<file path="src/rtl/pe_pass_sequencer.sv">
// Runs one full PE pass: config load, filter/ifmap/ipsum streaming from a single-port GLB, opsum write-back.
// Optional stall-cycle counter on perf_cycles is built only when PE_SEQ_PERF_EN is defined.
module pe_pass_sequencer #(
  parameter int DATA_BITS   = 32,
  parameter int CONFIG_SIZE = 13,
  parameter int ADDR_W      = 12
) (
  input  logic                   clk,
  input  logic                   rst,
  input  logic                   start,
  input  logic [CONFIG_SIZE-1:0] cfg,
  input  logic [ADDR_W-1:0]      filter_base,
  input  logic [ADDR_W-1:0]      ifmap_base,
  input  logic [ADDR_W-1:0]      ipsum_base,
  input  logic [ADDR_W-1:0]      opsum_base,
  output logic                   busy,
  output logic                   done,
  output logic                   pe_en,
  output logic [CONFIG_SIZE-1:0] pe_config,
  output logic [DATA_BITS-1:0]   pe_filter,
  output logic [DATA_BITS-1:0]   pe_ifmap,
  output logic [DATA_BITS-1:0]   pe_ipsum,
  output logic                   pe_filter_valid,
  output logic                   pe_ifmap_valid,
  output logic                   pe_ipsum_valid,
  input  logic                   pe_filter_ready,
  input  logic                   pe_ifmap_ready,
  input  logic                   pe_ipsum_ready,
  input  logic [DATA_BITS-1:0]   pe_opsum,
  input  logic                   pe_opsum_valid,
  output logic                   pe_opsum_ready,
  output logic [ADDR_W-1:0]      glb_addr,
  output logic                   glb_ren,
  input  logic [DATA_BITS-1:0]   glb_rdata,
  output logic                   glb_wen,
  output logic [DATA_BITS-1:0]   glb_wdata,
  output logic [15:0]            perf_cycles
);

  typedef enum logic [2:0] {S_IDLE, S_CFG, S_FILTER, S_IFMAP, S_IPSUM, S_OPSUM, S_DONE} state_t;
  typedef enum logic {PH_FETCH, PH_HOLD} phase_t;

  localparam logic [ADDR_W-1:0] A_ONE = 1;

  state_t                 state_q, state_d, rd_next;
  phase_t                 phase_q, phase_d;
  logic                   fresh_q, fresh_d;
  logic [DATA_BITS-1:0]   hold_q, hold_d;
  logic [CONFIG_SIZE-1:0] cfg_q, cfg_d;
  logic [ADDR_W-1:0]      fbase_q, fbase_d, ibase_q, ibase_d, pbase_q, pbase_d, obase_q, obase_d;
  logic [ADDR_W-1:0]      fptr_q, fptr_d, iptr_q, iptr_d, pptr_q, pptr_d, optr_q, optr_d;
  logic [4:0]             cnt_q, cnt_d, col_q, col_d;
  logic                   ren_c, wen_c;

  logic [4:0]        rs_w, u_w, p_w, q_w, filt_n, ifm_n, ps_n, rd_target;
  logic [ADDR_W-1:0] rd_base, rd_ptr;
  logic              rd_rdy, rd_vld;
  logic [DATA_BITS-1:0] rd_dat;

  assign rs_w   = 5'(cfg_q[11:10]) + 5'd1;
  assign u_w    = 5'(cfg_q[9]) + 5'd1;
  assign p_w    = 5'(cfg_q[8:7]) + 5'd1;
  assign q_w    = 5'(cfg_q[1:0]) + 5'd1;
  assign filt_n = p_w * rs_w;
  assign ifm_n  = (col_q == 5'd0) ? rs_w : u_w;
  assign ps_n   = cfg_q[12] ? q_w : p_w;

  // Shared read engine: select base/pointer/quota/ready of the active stream.
  always_comb begin
    rd_base   = fbase_q;
    rd_ptr    = fptr_q;
    rd_target = filt_n;
    rd_rdy    = pe_filter_ready;
    rd_next   = S_IFMAP;
    case (state_q)
      S_IFMAP: begin
        rd_base = ibase_q; rd_ptr = iptr_q; rd_target = ifm_n;
        rd_rdy = pe_ifmap_ready; rd_next = S_IPSUM;
      end
      S_IPSUM: begin
        rd_base = pbase_q; rd_ptr = pptr_q; rd_target = ps_n;
        rd_rdy = pe_ipsum_ready; rd_next = S_OPSUM;
      end
      default: ;
    endcase
  end

  assign rd_vld = (phase_q == PH_HOLD) &&
                  (state_q == S_FILTER || state_q == S_IFMAP || state_q == S_IPSUM);
  // First HOLD cycle forwards the GLB return directly; later cycles use the captured copy.
  assign rd_dat = fresh_q ? glb_rdata : hold_q;

  always_comb begin
    state_d = state_q;  phase_d = phase_q;  fresh_d = 1'b0;  hold_d = hold_q;
    cfg_d   = cfg_q;    fbase_d = fbase_q;  ibase_d = ibase_q;
    pbase_d = pbase_q;  obase_d = obase_q;
    fptr_d  = fptr_q;   iptr_d  = iptr_q;   pptr_d  = pptr_q;  optr_d = optr_q;
    cnt_d   = cnt_q;    col_d   = col_q;
    ren_c   = 1'b0;     wen_c   = 1'b0;
    glb_addr = '0;      glb_wdata = '0;     pe_opsum_ready = 1'b0;
    case (state_q)
      S_IDLE: if (start) begin
        cfg_d = cfg;  fbase_d = filter_base;  ibase_d = ifmap_base;
        pbase_d = ipsum_base;  obase_d = opsum_base;
        fptr_d = '0;  iptr_d = '0;  pptr_d = '0;  optr_d = '0;
        cnt_d = '0;   col_d = '0;   phase_d = PH_FETCH;
        state_d = S_CFG;
      end
      S_CFG: state_d = S_FILTER;
      S_FILTER, S_IFMAP, S_IPSUM: begin
        if (phase_q == PH_FETCH) begin
          ren_c    = 1'b1;
          glb_addr = rd_base + rd_ptr;
          phase_d  = PH_HOLD;
          fresh_d  = 1'b1;
        end else begin
          if (fresh_q) hold_d = glb_rdata;
          if (rd_rdy) begin
            case (state_q)
              S_FILTER: fptr_d = fptr_q + A_ONE;
              S_IFMAP:  iptr_d = iptr_q + A_ONE;
              default:  pptr_d = pptr_q + A_ONE;
            endcase
            phase_d = PH_FETCH;
            if (cnt_q + 5'd1 == rd_target) begin
              cnt_d   = '0;
              state_d = rd_next;
            end else begin
              cnt_d = cnt_q + 5'd1;
            end
          end
        end
      end
      S_OPSUM: begin
        pe_opsum_ready = 1'b1;
        if (pe_opsum_valid) begin
          wen_c     = 1'b1;
          glb_addr  = obase_q + optr_q;
          glb_wdata = pe_opsum;
          optr_d    = optr_q + A_ONE;
          if (cnt_q + 5'd1 == ps_n) begin
            cnt_d = '0;
            if (col_q == cfg_q[6:2]) begin
              state_d = S_DONE;
            end else begin
              col_d   = col_q + 5'd1;
              state_d = S_IFMAP;
            end
          end else begin
            cnt_d = cnt_q + 5'd1;
          end
        end
      end
      S_DONE:  state_d = S_IDLE;
      default: state_d = S_IDLE;
    endcase
  end

  always_ff @(posedge clk) begin
    if (rst) begin
      state_q <= S_IDLE;  phase_q <= PH_FETCH;  fresh_q <= 1'b0;  hold_q <= '0;
      cfg_q   <= '0;      fbase_q <= '0;  ibase_q <= '0;  pbase_q <= '0;  obase_q <= '0;
      fptr_q  <= '0;      iptr_q  <= '0;  pptr_q  <= '0;  optr_q  <= '0;
      cnt_q   <= '0;      col_q   <= '0;
    end else begin
      state_q <= state_d;  phase_q <= phase_d;  fresh_q <= fresh_d;  hold_q <= hold_d;
      cfg_q   <= cfg_d;    fbase_q <= fbase_d;  ibase_q <= ibase_d;
      pbase_q <= pbase_d;  obase_q <= obase_d;
      fptr_q  <= fptr_d;   iptr_q  <= iptr_d;   pptr_q  <= pptr_d;  optr_q <= optr_d;
      cnt_q   <= cnt_d;    col_q   <= col_d;
    end
  end

  // A pass being aborted by rst must not touch the GLB in that cycle.
  assign glb_ren = ren_c & ~rst;
  assign glb_wen = wen_c & ~rst;

  assign busy            = (state_q != S_IDLE) && (state_q != S_DONE);
  assign done            = (state_q == S_DONE);
  assign pe_en           = (state_q == S_CFG);
  assign pe_config       = cfg_q;
  assign pe_filter       = rd_dat;
  assign pe_ifmap        = rd_dat;
  assign pe_ipsum        = rd_dat;
  assign pe_filter_valid = rd_vld && (state_q == S_FILTER);
  assign pe_ifmap_valid  = rd_vld && (state_q == S_IFMAP);
  assign pe_ipsum_valid  = rd_vld && (state_q == S_IPSUM);

`ifdef PE_SEQ_PERF_EN
  logic [15:0] perf_q;
  logic        stall;
  assign stall = busy && ((pe_filter_valid && !pe_filter_ready) ||
                          (pe_ifmap_valid  && !pe_ifmap_ready)  ||
                          (pe_ipsum_valid  && !pe_ipsum_ready)  ||
                          (pe_opsum_valid  && !pe_opsum_ready));
  always_ff @(posedge clk) begin
    if (rst)                                 perf_q <= '0;
    else if (state_q == S_IDLE && start)     perf_q <= '0;
    else if (stall && perf_q != 16'hFFFF)    perf_q <= perf_q + 16'd1;
  end
  assign perf_cycles = perf_q;
`else
  assign perf_cycles = '0;
`endif

endmodule
</file>
<file path="config.mk">
export PLATFORM = asap7
export DESIGN_NAME = pe_pass_sequencer
export DESIGN_NICKNAME = d
export VERILOG_FILES = /design/src/rtl/pe_pass_sequencer.sv
export SDC_FILE = /design/constraint.sdc
export NUM_CORES = 1
export LEC_CHECK = 0
export ABC_AREA = 1
export BUFFER_PORTS_ARGS = -buffer_cell BUFx2_ASAP7_75t_R
export CAP_MARGIN = 5
export CORE_ASPECT_RATIO = 1.4
export CORE_MARGIN = 1
export CORE_UTILIZATION = 50
export CORNER = TC
export CTS_BUF_LIST = BUFx2_ASAP7_75t_R
export DETAILED_ROUTE_END_ITERATION = 7
export GPL_TIMING_DRIVEN = 0
export PLACE_DENSITY = 0.8
export SLEW_MARGIN = 40
export SYNTH_ARGS = -nofsm -noshare
export SYNTH_HDL_FRONTEND = slang
export SYNTH_SLANG_ARGS = --single-unit
</file>
<file path="constraint.sdc">
# times in ps, capacitances in fF
create_clock -name clk -period 1005 [get_ports clk]
set_input_delay 150.75 -clock clk [delete_from_list [all_inputs] [get_ports clk]]
set_output_delay 150.75 -clock clk [all_outputs]
set_load 5 [all_outputs]
</file>
<file path="asap7_excerpts/config.mk">
# Excerpt of asap7/config.mk
# A value set with ?= is a default, which the design's own settings replace.
export DONT_USE_CELLS          = *x1p*_ASAP7* *xp*_ASAP7*
export DONT_USE_CELLS          += SDF* ICG*
export PLACE_DENSITY ?= 0.60
export MIN_ROUTING_LAYER       ?= M2
export MIN_CLK_ROUTING_LAYER   ?= M4
export MAX_ROUTING_LAYER       ?= M7
</file>
<file path="asap7_excerpts/tech.lef">
# Excerpt of asap7/lef/asap7_tech_1x_201209.lef
LAYER M2
  TYPE ROUTING ;
  DIRECTION HORIZONTAL ;
  WIDTH 0.018 ;
  PITCH 0.045 0.036 ;
END M2
LAYER M3
  TYPE ROUTING ;
  DIRECTION VERTICAL ;
  PITCH 0.036 ;
  WIDTH 0.018 ;
END M3
LAYER M4
  TYPE ROUTING ;
  DIRECTION HORIZONTAL ;
  PITCH 0.048 ;
  WIDTH 0.024 ;
END M4
LAYER M5
  TYPE ROUTING ;
  DIRECTION VERTICAL ;
  PITCH 0.048 ;
  WIDTH 0.024 ;
END M5
LAYER M6
  TYPE ROUTING ;
  DIRECTION HORIZONTAL ;
  PITCH 0.064 ;
  WIDTH 0.032 ;
END M6
LAYER M7
  TYPE ROUTING ;
  DIRECTION VERTICAL ;
  PITCH 0.064 ;
  WIDTH 0.032 ;
  TYPE ROUTING ;
  DIRECTION VERTICAL ;
END M7
# Excerpt of asap7/lef/asap7sc7p5t_28_R_1x_220121a.lef
SITE asap7sc7p5t
  CLASS CORE ;
  SIZE 0.054 BY 0.270 ;
END asap7sc7p5t
</file>
<file path="asap7_excerpts/setRC.tcl">
# Excerpt of asap7/setRC.tcl
# Resistance in kohm and capacitance in fF, per um of wire. Final timing uses extracted values instead.
set_layer_rc -layer M2 -resistance 4.62311E-02 -capacitance 1.84542E-01
set_layer_rc -layer M3 -resistance 3.63251E-02 -capacitance 1.53955E-01
set_layer_rc -layer M4 -resistance 2.03083E-02 -capacitance 1.89434E-01
set_layer_rc -layer M5 -resistance 1.93005E-02 -capacitance 1.71593E-01
set_layer_rc -layer M6 -resistance 1.18619E-02 -capacitance 1.76146E-01
set_layer_rc -layer M7 -resistance 1.25311E-02 -capacitance 1.47030E-01
set_wire_rc -signal -resistance 3.23151E-02 -capacitance 1.73323E-01
set_wire_rc -clock -resistance 5.13971E-02 -capacitance 1.44549E-01
</file>
<file path="asap7_excerpts/cells.lib">
/* Parts of the Liberty data used for synthesis and timing (excerpt, values as in the source).
   Cells: for some kinds of gate, the type with the most total area after synthesis. Some cells of
   the worst setup path after layout are included. Delay tables are given for some arcs of that
   path. All files have the units and conditions of the first. Everything else is left out. */
/* asap7/lib/NLDM/asap7sc7p5t_INVBUF_RVT_TT_nldm_220122.lib.gz */
library (asap7sc7p5t_INVBUF_RVT_TT_nldm_211120) {
  delay_model : table_lookup;
  capacitive_load_unit (1,ff);
  leakage_power_unit : "1pW";
  time_unit : "1ps";
  voltage_unit : "1V";
  nom_temperature : 25;
  nom_voltage : 0.7;
  operating_conditions (PVT_0P7V_25C) {
    process : 1;
    temperature : 25;
    voltage : 0.7;
  }
  cell (BUFx2_ASAP7_75t_R) {
    area : 0.0729;
    leakage_power () {
      value : 136.426;
    }
    pin (Y) {
      direction : output;
      function : "A";
      max_capacitance : 92.16;
    }
    pin (A) {
      direction : input;
      capacitance : 0.534279;
    }
  }
}
/* asap7/lib/NLDM/asap7sc7p5t_OA_RVT_TT_nldm_211120.lib.gz */
library (asap7sc7p5t_OA_RVT_TT_nldm_211120) {
  lu_table_template (delay_template_7x7_x1) {
    variable_1 : input_net_transition;
    variable_2 : total_output_net_capacitance;
  }
  cell (OA21x2_ASAP7_75t_R) {
    area : 0.10206;
    leakage_power () {
      value : 177.822;
    }
    pin (Y) {
      direction : output;
      function : "(A1 * B) + (A2 * B)";
      max_capacitance : 92.16;
    }
    pin (A1) {
      direction : input;
      capacitance : 0.554684;
    }
    pin (A2) {
      direction : input;
      capacitance : 0.584891;
    }
    pin (B) {
      direction : input;
      capacitance : 0.572654;
    }
  }
  cell (OAI21x1_ASAP7_75t_R) {
    area : 0.11664;
    pin (Y) {
      direction : output;
      function : "(!A1 * !A2) + (!B)";
      max_capacitance : 46.08;
      timing () {
        related_pin : "A1";
        timing_sense : negative_unate;
        timing_type : combinational;
        cell_fall (delay_template_7x7_x1) {
          index_1 ("5, 10, 20, 40, 80, 160, 320");
          index_2 ("0.72, 1.44, 2.88, 5.76, 11.52, 23.04, 46.08");
          values ( \
            "7.64595, 9.78613, 13.9435, 22.1568, 38.5133, 71.1851, 136.515", \
            "8.78214, 10.9496, 15.1471, 23.3949, 39.765, 72.4456, 137.773", \
            "10.4612, 12.9974, 17.48, 25.8351, 42.2298, 74.9463, 140.161", \
            "12.9795, 16.0822, 21.3603, 30.4874, 47.0291, 79.747, 144.937", \
            "16.2554, 20.3794, 27.0943, 38.0057, 56.4349, 89.3578, 154.443", \
            "20.0422, 25.7636, 34.7543, 49.0812, 71.4362, 107.899, 173.718", \
            "24.0582, 31.8729, 44.2144, 63.6931, 92.9993, 138.167, 212.049" \
          );
        }
      }
    }
    pin (A1) {
      direction : input;
      capacitance : 1.1124;
    }
    pin (A2) {
      direction : input;
      capacitance : 0.952497;
    }
    pin (B) {
      direction : input;
      capacitance : 1.25069;
    }
  }
}
/* asap7/lib/NLDM/asap7sc7p5t_SEQ_RVT_TT_nldm_220123.lib */
library (asap7sc7p5t_SEQ_RVT_TT_nldm_220123) {
  cell (DFFHQNx1_ASAP7_75t_R) {
    area : 0.2916;
    leakage_power () {
      value : 229.737;
    }
    pin (QN) {
      direction : output;
      function : "IQN";
      max_capacitance : 46.08;
    }
    pin (CLK) {
      direction : input;
      capacitance : 0.474736;
    }
    pin (D) {
      direction : input;
      capacitance : 0.558822;
    }
    ff (IQN,IQNN) {
      clocked_on : "CLK";
      next_state : "!D";
    }
  }
}
/* asap7/lib/NLDM/asap7sc7p5t_SIMPLE_RVT_TT_nldm_211120.lib.gz */
library (asap7sc7p5t_SIMPLE_RVT_TT_nldm_211120) {
  lu_table_template (delay_template_7x7_x1) {
    variable_1 : input_net_transition;
    variable_2 : total_output_net_capacitance;
  }
  cell (NAND2x1_ASAP7_75t_R) {
    area : 0.08748;
    leakage_power () {
      value : 91.2355;
    }
    pin (Y) {
      direction : output;
      function : "(!A) + (!B)";
      max_capacitance : 46.08;
    }
    pin (A) {
      direction : input;
      capacitance : 0.990183;
    }
    pin (B) {
      direction : input;
      capacitance : 0.990331;
    }
  }
  cell (NOR2x1_ASAP7_75t_R) {
    area : 0.08748;
    pin (Y) {
      direction : output;
      function : "(!A * !B)";
      max_capacitance : 46.08;
      timing () {
        related_pin : "B";
        timing_sense : negative_unate;
        timing_type : combinational;
        cell_rise (delay_template_7x7_x1) {
          index_1 ("5, 10, 20, 40, 80, 160, 320");
          index_2 ("0.72, 1.44, 2.88, 5.76, 11.52, 23.04, 46.08");
          values ( \
            "8.21993, 11.1629, 16.8677, 28.0452, 50.4656, 95.2178, 184.709", \
            "9.71345, 12.7294, 18.3724, 29.6078, 52.0548, 96.8005, 186.4", \
            "12.2779, 15.8252, 21.623, 32.8967, 55.2697, 99.886, 189.438", \
            "15.6756, 20.4139, 27.8606, 39.4473, 61.8779, 106.531, 195.971", \
            "19.9003, 26.358, 36.3008, 51.8688, 75.5422, 120.47, 208.914", \
            "25.2662, 33.8815, 47.4124, 68.0857, 99.8104, 147.629, 237.408", \
            "31.9081, 43.0836, 61.2083, 89.1961, 132.093, 195.567, 292.277" \
          );
        }
      }
    }
    pin (A) {
      direction : input;
      capacitance : 1.00136;
    }
    pin (B) {
      direction : input;
      capacitance : 1.01718;
    }
  }
}
</file>
Word level (Yosys, flattened, before mapping)
Index checks and enable logic that the tools add are counted.
W data, S select, Z words.

storage, ports and cells
  output and inout port bits = 178
  bits in read-only memories = 0
  RAM bits = 0
  latch bits = 0
  input port bits = 132
  word-level logic and storage cells = 132
  memories = 0
  register bits after elaboration = 156

operators by class
  shift operators = 0
  bitwise operators = 3
  $add $sub $neg = 12
  $lt $le $gt $ge = 0
  eq/ne operators = 20
  div/mod/pow operators = 0
  multipliers = 1
  reductions and logical operators = 25
  mux-type cells = 56

operators by type and width
  operator                 count
  $pmux W12 S2             7
  $mux W12                 13
  $mux W32                 3
  $add A12 B1 Y12 const B  4
  $mux W5                  9
  $mux W3                  9
  $reduce_and A5 Y1        5
  $add A12 B12 Y12         2
  $ne A2 B2 Y1 const B     10
  $pmux W5 S2              2
  $pmux W5 S3              1
  $pmux W3 S4              1
  $add A5 B1 Y5 const B    2
  $eq A5 B5 Y1             2
  $add A2 B1 Y3 const B    3
  $eq A3 B3 Y1 const B     3
  $mux W1                  8
  $eq A3 B2 Y1 const B     2
  $pmux W3 S2              1
  $reduce_and A2 Y1        3
  $reduce_and A6 Y1        1
  $reduce_bool A3 Y1       2
  $eq A5 B3 Y1             1
  $logic_and A1 B1 Y1      5
  other kinds (14)         18

Logic depth before layout (Yosys ltp)
  depth after elaboration = 8
  mapped depth = 15
  mapped depth without buffers = 13

Worst setup path before layout
Ideal clock, no wire load.

  path kind = reg2out
  start point = register state_q[0]
  end point = output glb_addr[11]
  slack = 489.9 ps
  arrival = 364.4 ps
  stages on the path, launching flop included = 13
  cell sequence = DFFHQNx1 BUFx12f INVx1 NAND2x2 BUFx3 NOR2x1 OR3x1 XOR2x2 NOR2x1 AOI21x1 OAI21x1 AND2x2 OAI21x1

between the ends
  word-level cells in the longest chain between the ends = 5

ends and longest elaborated chain
  item                                          RTL line  source
  start, declared                               45        state_t state_q, state_d, rd_next;
  start signal, assigned                        166       state_q <= state_d; phase_q <= phase_d; fresh_q <= fresh_d; hold_q <= hold_d;
  $eq A3 B3 Y1 or $eq A3 B2 Y1 (tied branches)  75, 101
  $pmux W12 S2                                  75        case (state_q)
  $add A12 B12 Y12                              113       glb_addr = rd_base + rd_ptr;
  $mux W12                                      111       if (phase_q == PH_FETCH) begin
  $pmux W12 S2 *                                101       case (state_q)
  end, declared                                 32        output logic [ADDR_W-1:0] glb_addr,

Mark *: on every way between the ends. The rest lies on a longest branch, timed or not.

Worst setup path in the final report
Same ends and word-level chain as after synthesis.

The excerpt's cells in the synthesized netlist
instances and area
  cell type         count  total area (um2)
  DFFHQNx1          156    45.490
  NAND2x1           205    17.933
  OA21x2            131    13.370
  BUFx2             134    9.769
  NOR2x1            99     8.661
  OAI21x1           46     5.365
  other types (38)  596    59.224
  all cells         1367   159.811

Cell delays on the worst setup path of the routed design
With extracted wires. A load is pins plus wire; the timer also models wire resistance, so a delay can differ from the table's value at that load.

start of the path
  path kind = reg2out
  launch clock arrival = 89.3 ps

arc by arc
  cell type  pins       transitions   input wire delay (ps)  slew at the input (ps)  load capacitance (fF)  arc delay (ps)  arrival at the output (ps)
  DFFHQNx1   CLK to QN  rise to rise  0.0                    41.9                    2.41                   67.7            157.1
  BUFx12f    A to Y     rise to rise  0.2                    33.5                    11.52                  25.3            182.6
  INVx1      A to Y     rise to fall  1.9                    16.3                    8.77                   35.1            219.6
  NAND2x2    A to Y     fall to rise  1.8                    66.1                    5.55                   38.9            260.3
  NAND2x2    B to Y     rise to fall  0.7                    43.5                    6.21                   24.3            285.4
  BUFx6f     A to Y     fall to fall  1.0                    34.4                    12.11                  30.5            316.8
  NOR2x1     B to Y     fall to rise  3.8                    23.6                    0.99                   14.3            334.9
  NOR2x1     A to Y     rise to fall  0.0                    18.2                    2.20                   18.3            353.3
  NAND2x1    B to Y     fall to rise  0.2                    21.8                    1.86                   19.0            372.4
  AOI21x1    A1 to Y    rise to fall  0.1                    26.1                    3.66                   23.2            395.7
  OAI21x1    A2 to Y    fall to rise  0.4                    30.9                    3.20                   26.7            422.7
  AOI21x1    A1 to Y    rise to fall  0.5                    37.4                    2.13                   21.4            444.6
  OAI21x1    A2 to Y    fall to rise  0.2                    24.7                    2.32                   21.6            466.5
  AND2x2     B to Y     rise to rise  0.4                    29.4                    1.16                   25.8            492.6
  OAI21x1    A1 to Y    rise to fall  0.0                    10.9                    0.85                   9.3             502.0
  BUFx2      A to Y     fall to fall  0.1                    13.8                    5.42                   28.8            530.9

at the end point
  arrival = 531.7 ps
  data required time = 854.2 ps
  slack = 322.6 ps

==> out/metrics.yaml <==
route:
  drt_iter0_drc: 128
  drc: 0
  antenna_left: 0
  via_per_inst: 6.78
  vias: 12600
  avgRoutedWirePerCell_um: 2.14
  wirelength_um: 3980
  first_pass_iters: 2
sta:
  setup_violations: 0
  max_freq_mhz: 1470
  tns_ps: 0
  fin_crit_ps: 682
  post-route-period-util: 0.679
  worst_clock_skew_ps: 9.70
  hold_viol: 0
  worst_pin_slew_ps: 109
  drv_slew: 0
  relSlewSlack: 0.658
  fin_ws_ps: 323
  rsz0062_at_grt: "false"
power_and_ir_drop:
  max-vdd-ir-drop_v: 0.00149
  leakage_uw: 0.187
  p_comb_frac: 0.617
  finalPower_uw: 959
  power_density_mw_per_mm2: 5070
  netSwitchingFraction: 0.476
  p_seq_frac: 0.276
  clock_power_share: 0.107
  internal_power_uw: 502
  p_sw_uw: 457
synth:
  yosysSeqAreaShare: 0.285
  synthAdderAreaFrac: 0.00292
  yosysTopAreaCell: "DFFHQNx1"
  synthSimpleGateAreaFrac: 0.294
  syn_area_per_cell_um2: 0.117
  synth_top_area_frac: 0.285
  synth_compound_area_frac: 0.256
  ys_top_cells_by_area: "DFFHQNx1 (28%), NAND2x1 (11%), OA21x2 (8.4%)"
  synth-async-reset-ratio: 0
  ys_warn_count: 1
  ys.flop_type: "DFFHQNx1"
  synthTopCellsByCount: "NAND2x1 (205), DFFHQNx1 (156), INVx1 (142)"
  synth_xor_area_frac: 0.0472
  yosysMostFrequentCell: "NAND2x1"
  synthDistinctLibCells: 44
  syn-instance-count: 1367
  synth_seq_cells: 156
  syn-cell-area_um2: 160
  synth_comb_area_leader: "simple AND/OR/NAND/NOR gates"
critical_path:
  crit_type: "reg -> out"
  cp-end-kind: "primary output"
  slowest_stage: "DFFHQNx1"
  critPathLaunchType: "flip-flop"
  path_common_cell: "OAI21x1"
  cp.required_ps: 854
  critPathMaxStageDelay_ps: 68
  arrival_ps: 532
  reg2reg_setup_slack_ps: 585
  critPathMaxFanout: 10
  cp_cell_sequence: "BUFx12f > INVx1 > NAND2x2 > NAND2x2 > BUFx6f > NOR2x1 > NOR2x1 > NAND2x1 > AOI21x1 > OAI21x1 > AOI21x1 > OAI21x1 > AND2x2 > OAI21x1 > BUFx2"
final_layout:
  antennaDiodeCount: 0
  drive_gt1_frac: 0.477
  area_delta_synth_final_pct: 18.4
  final_cell_count_no_fill: 1862
  final_area_um2: 189
  nets: 1826
cts:
  cts_resized: 0
  cts.clk_slew.worst_paths_ps: 45
  htreeDepth: 4
  clock-sinks: 156
  cts_buffers: 17
  hold_buffers: 0
  clk_path_buf_depth: 2
  cts_tree: "built"
  cts_setup_buffers: 0
  cts_root_buffer: "BUFx2"
  clk_latency_ps: 93
floorplan:
  dieHeight_um: 23.2
  initial_core_util: 0.504
  dieArea_um2: 396
  die_w_um: 17.1
  rows: 78
  io_pins: 310
  coreArea_um2: 317
grt:
  grt_pass1_wl_um: 6120
  grt_usage: 0.121
  overflow: 0
  grt_max_degree: 17
  first_global_vias: 12100
placement:
  place_area_um2: 186
  pre_cts_slack_ps: 425
  gp_congestion: 0.589
  placed_cells: 1830
  post-dp-hpwl_um: 3290
  port-buffer-count: 292
outcome:
  status: "complete, no violations"
hold_path:
  hold_class: "reg -> reg"
run:
  drv_cap: 0
==> path summary, 6_finish.rpt <==
check	from	endpoint	cells after the start
hold reg to reg	iptr_q[2]	iptr_q[2]	1
setup / recovery	state_q[0]	glb_addr[11]	15
hold / removal	iptr_q[2]	iptr_q[2]	1
setup reg to reg	state_q[1]	fptr_q[10]	14
==> metal layers <==
layer / global-route usage / vias to the layer above / routed length, um
M7: 0 / - / 0
M6: 0 / 0 / 0
M5: 0.0280 / 0 / 109
M4: 0.0551 / 111 / 474
M3: 0.268 / 780 / 2060
M2: 0.231 / 6705 / 1340
M1: - / 5035 / -
==> power groups by stage <==
stage               logic [uW]  clock network [uW]  registers [uW]
finish                     592                 103             265
global route               614                 108             267
CTS                        592                 103             265
detailed placement         590                   0             274
global placement           585                   0             274
floorplan                  480                   0             271
==> flip-flops by register name (all words and copies together), names as in the netlist <==
name and cells:
col_q 5, state_q 3, obase_q 12, pptr_q 12, hold_q 32, cnt_q 5, phase_q 1, iptr_q 12
fbase_q 12, fptr_q 12, fresh_q 1, ibase_q 12, optr_q 12, pe_config 13, pbase_q 12
==> critical path, delay by kind of cell (launching register included) <==
family / cells / cell delay, ps
AOI/OAI and AO/OA: 5 / 102
buffers and inverters: 4 / 120
DFF: 1 / 68
and+or+nand+nor: 6 / 141
==> area by class of cell <==
type	instances	area, um2
multi-input combinational	912	95.8
tie	16	0.700
timing repair buffer	292	21.3
inverter	150	6.74
tap	156	4.55
buffer	148	11.7
sequential	156	45.5
clock inverter	15	1.63
fill	1698	128
clock buffer	17	1.24
==> stage by stage <==
| stage | hold slack, ps | utilization |
|---|---|---|
| after floorplan | 57.8 | - |
| after global placement | 59.7 | 0.587 |
| after detailed placement | 61.5 | 0.587 |
| after CTS | 60.1 | 0.596 |
| after global routing | 59.6 | 0.596 |
| final | 61.0 | 0.596 |
==> logic make-up (layout without fill, tap and decap cells) <==
| family | Yosys count | after routing |
|---|---|---|
| xor+xnor | 47 | 47 |
| compound gates | 368 | 368 |
| buf+inv | 298 | 622 |
| flops | 156 | 156 |
| other cells | 1 | 16 |
| simple gates | 494 | 494 |
| fa+ha+maj | 3 | 3 |
==> placed cells by master, fill, tap and decap left out, types with 9 or more instances in the layout <==
| cell | n |
|---|---|
| INVx2 | 9 |
| DFFHQNx1 | 156 |
| OA211x2 | 64 |
| TIELOx1 | 16 |
| OA21x2 | 131 |
| OR3x1 | 21 |
| OAI21x1 | 46 |
| INVx1 | 142 |
| AOI21x1 | 50 |
| AO21x1 | 44 |
| NOR3x1 | 13 |
| BUFx2 | 443 |
| NOR2x1 | 99 |
| XOR2x2 | 37 |
| NAND3x1 | 20 |
| NAND2x1 | 205 |
| AOI22x1 | 9 |
| AND3x1 | 40 |
| XNOR2x2 | 10 |
| AND2x2 | 67 |
Note: power is estimated with default switching activity, not from simulation.
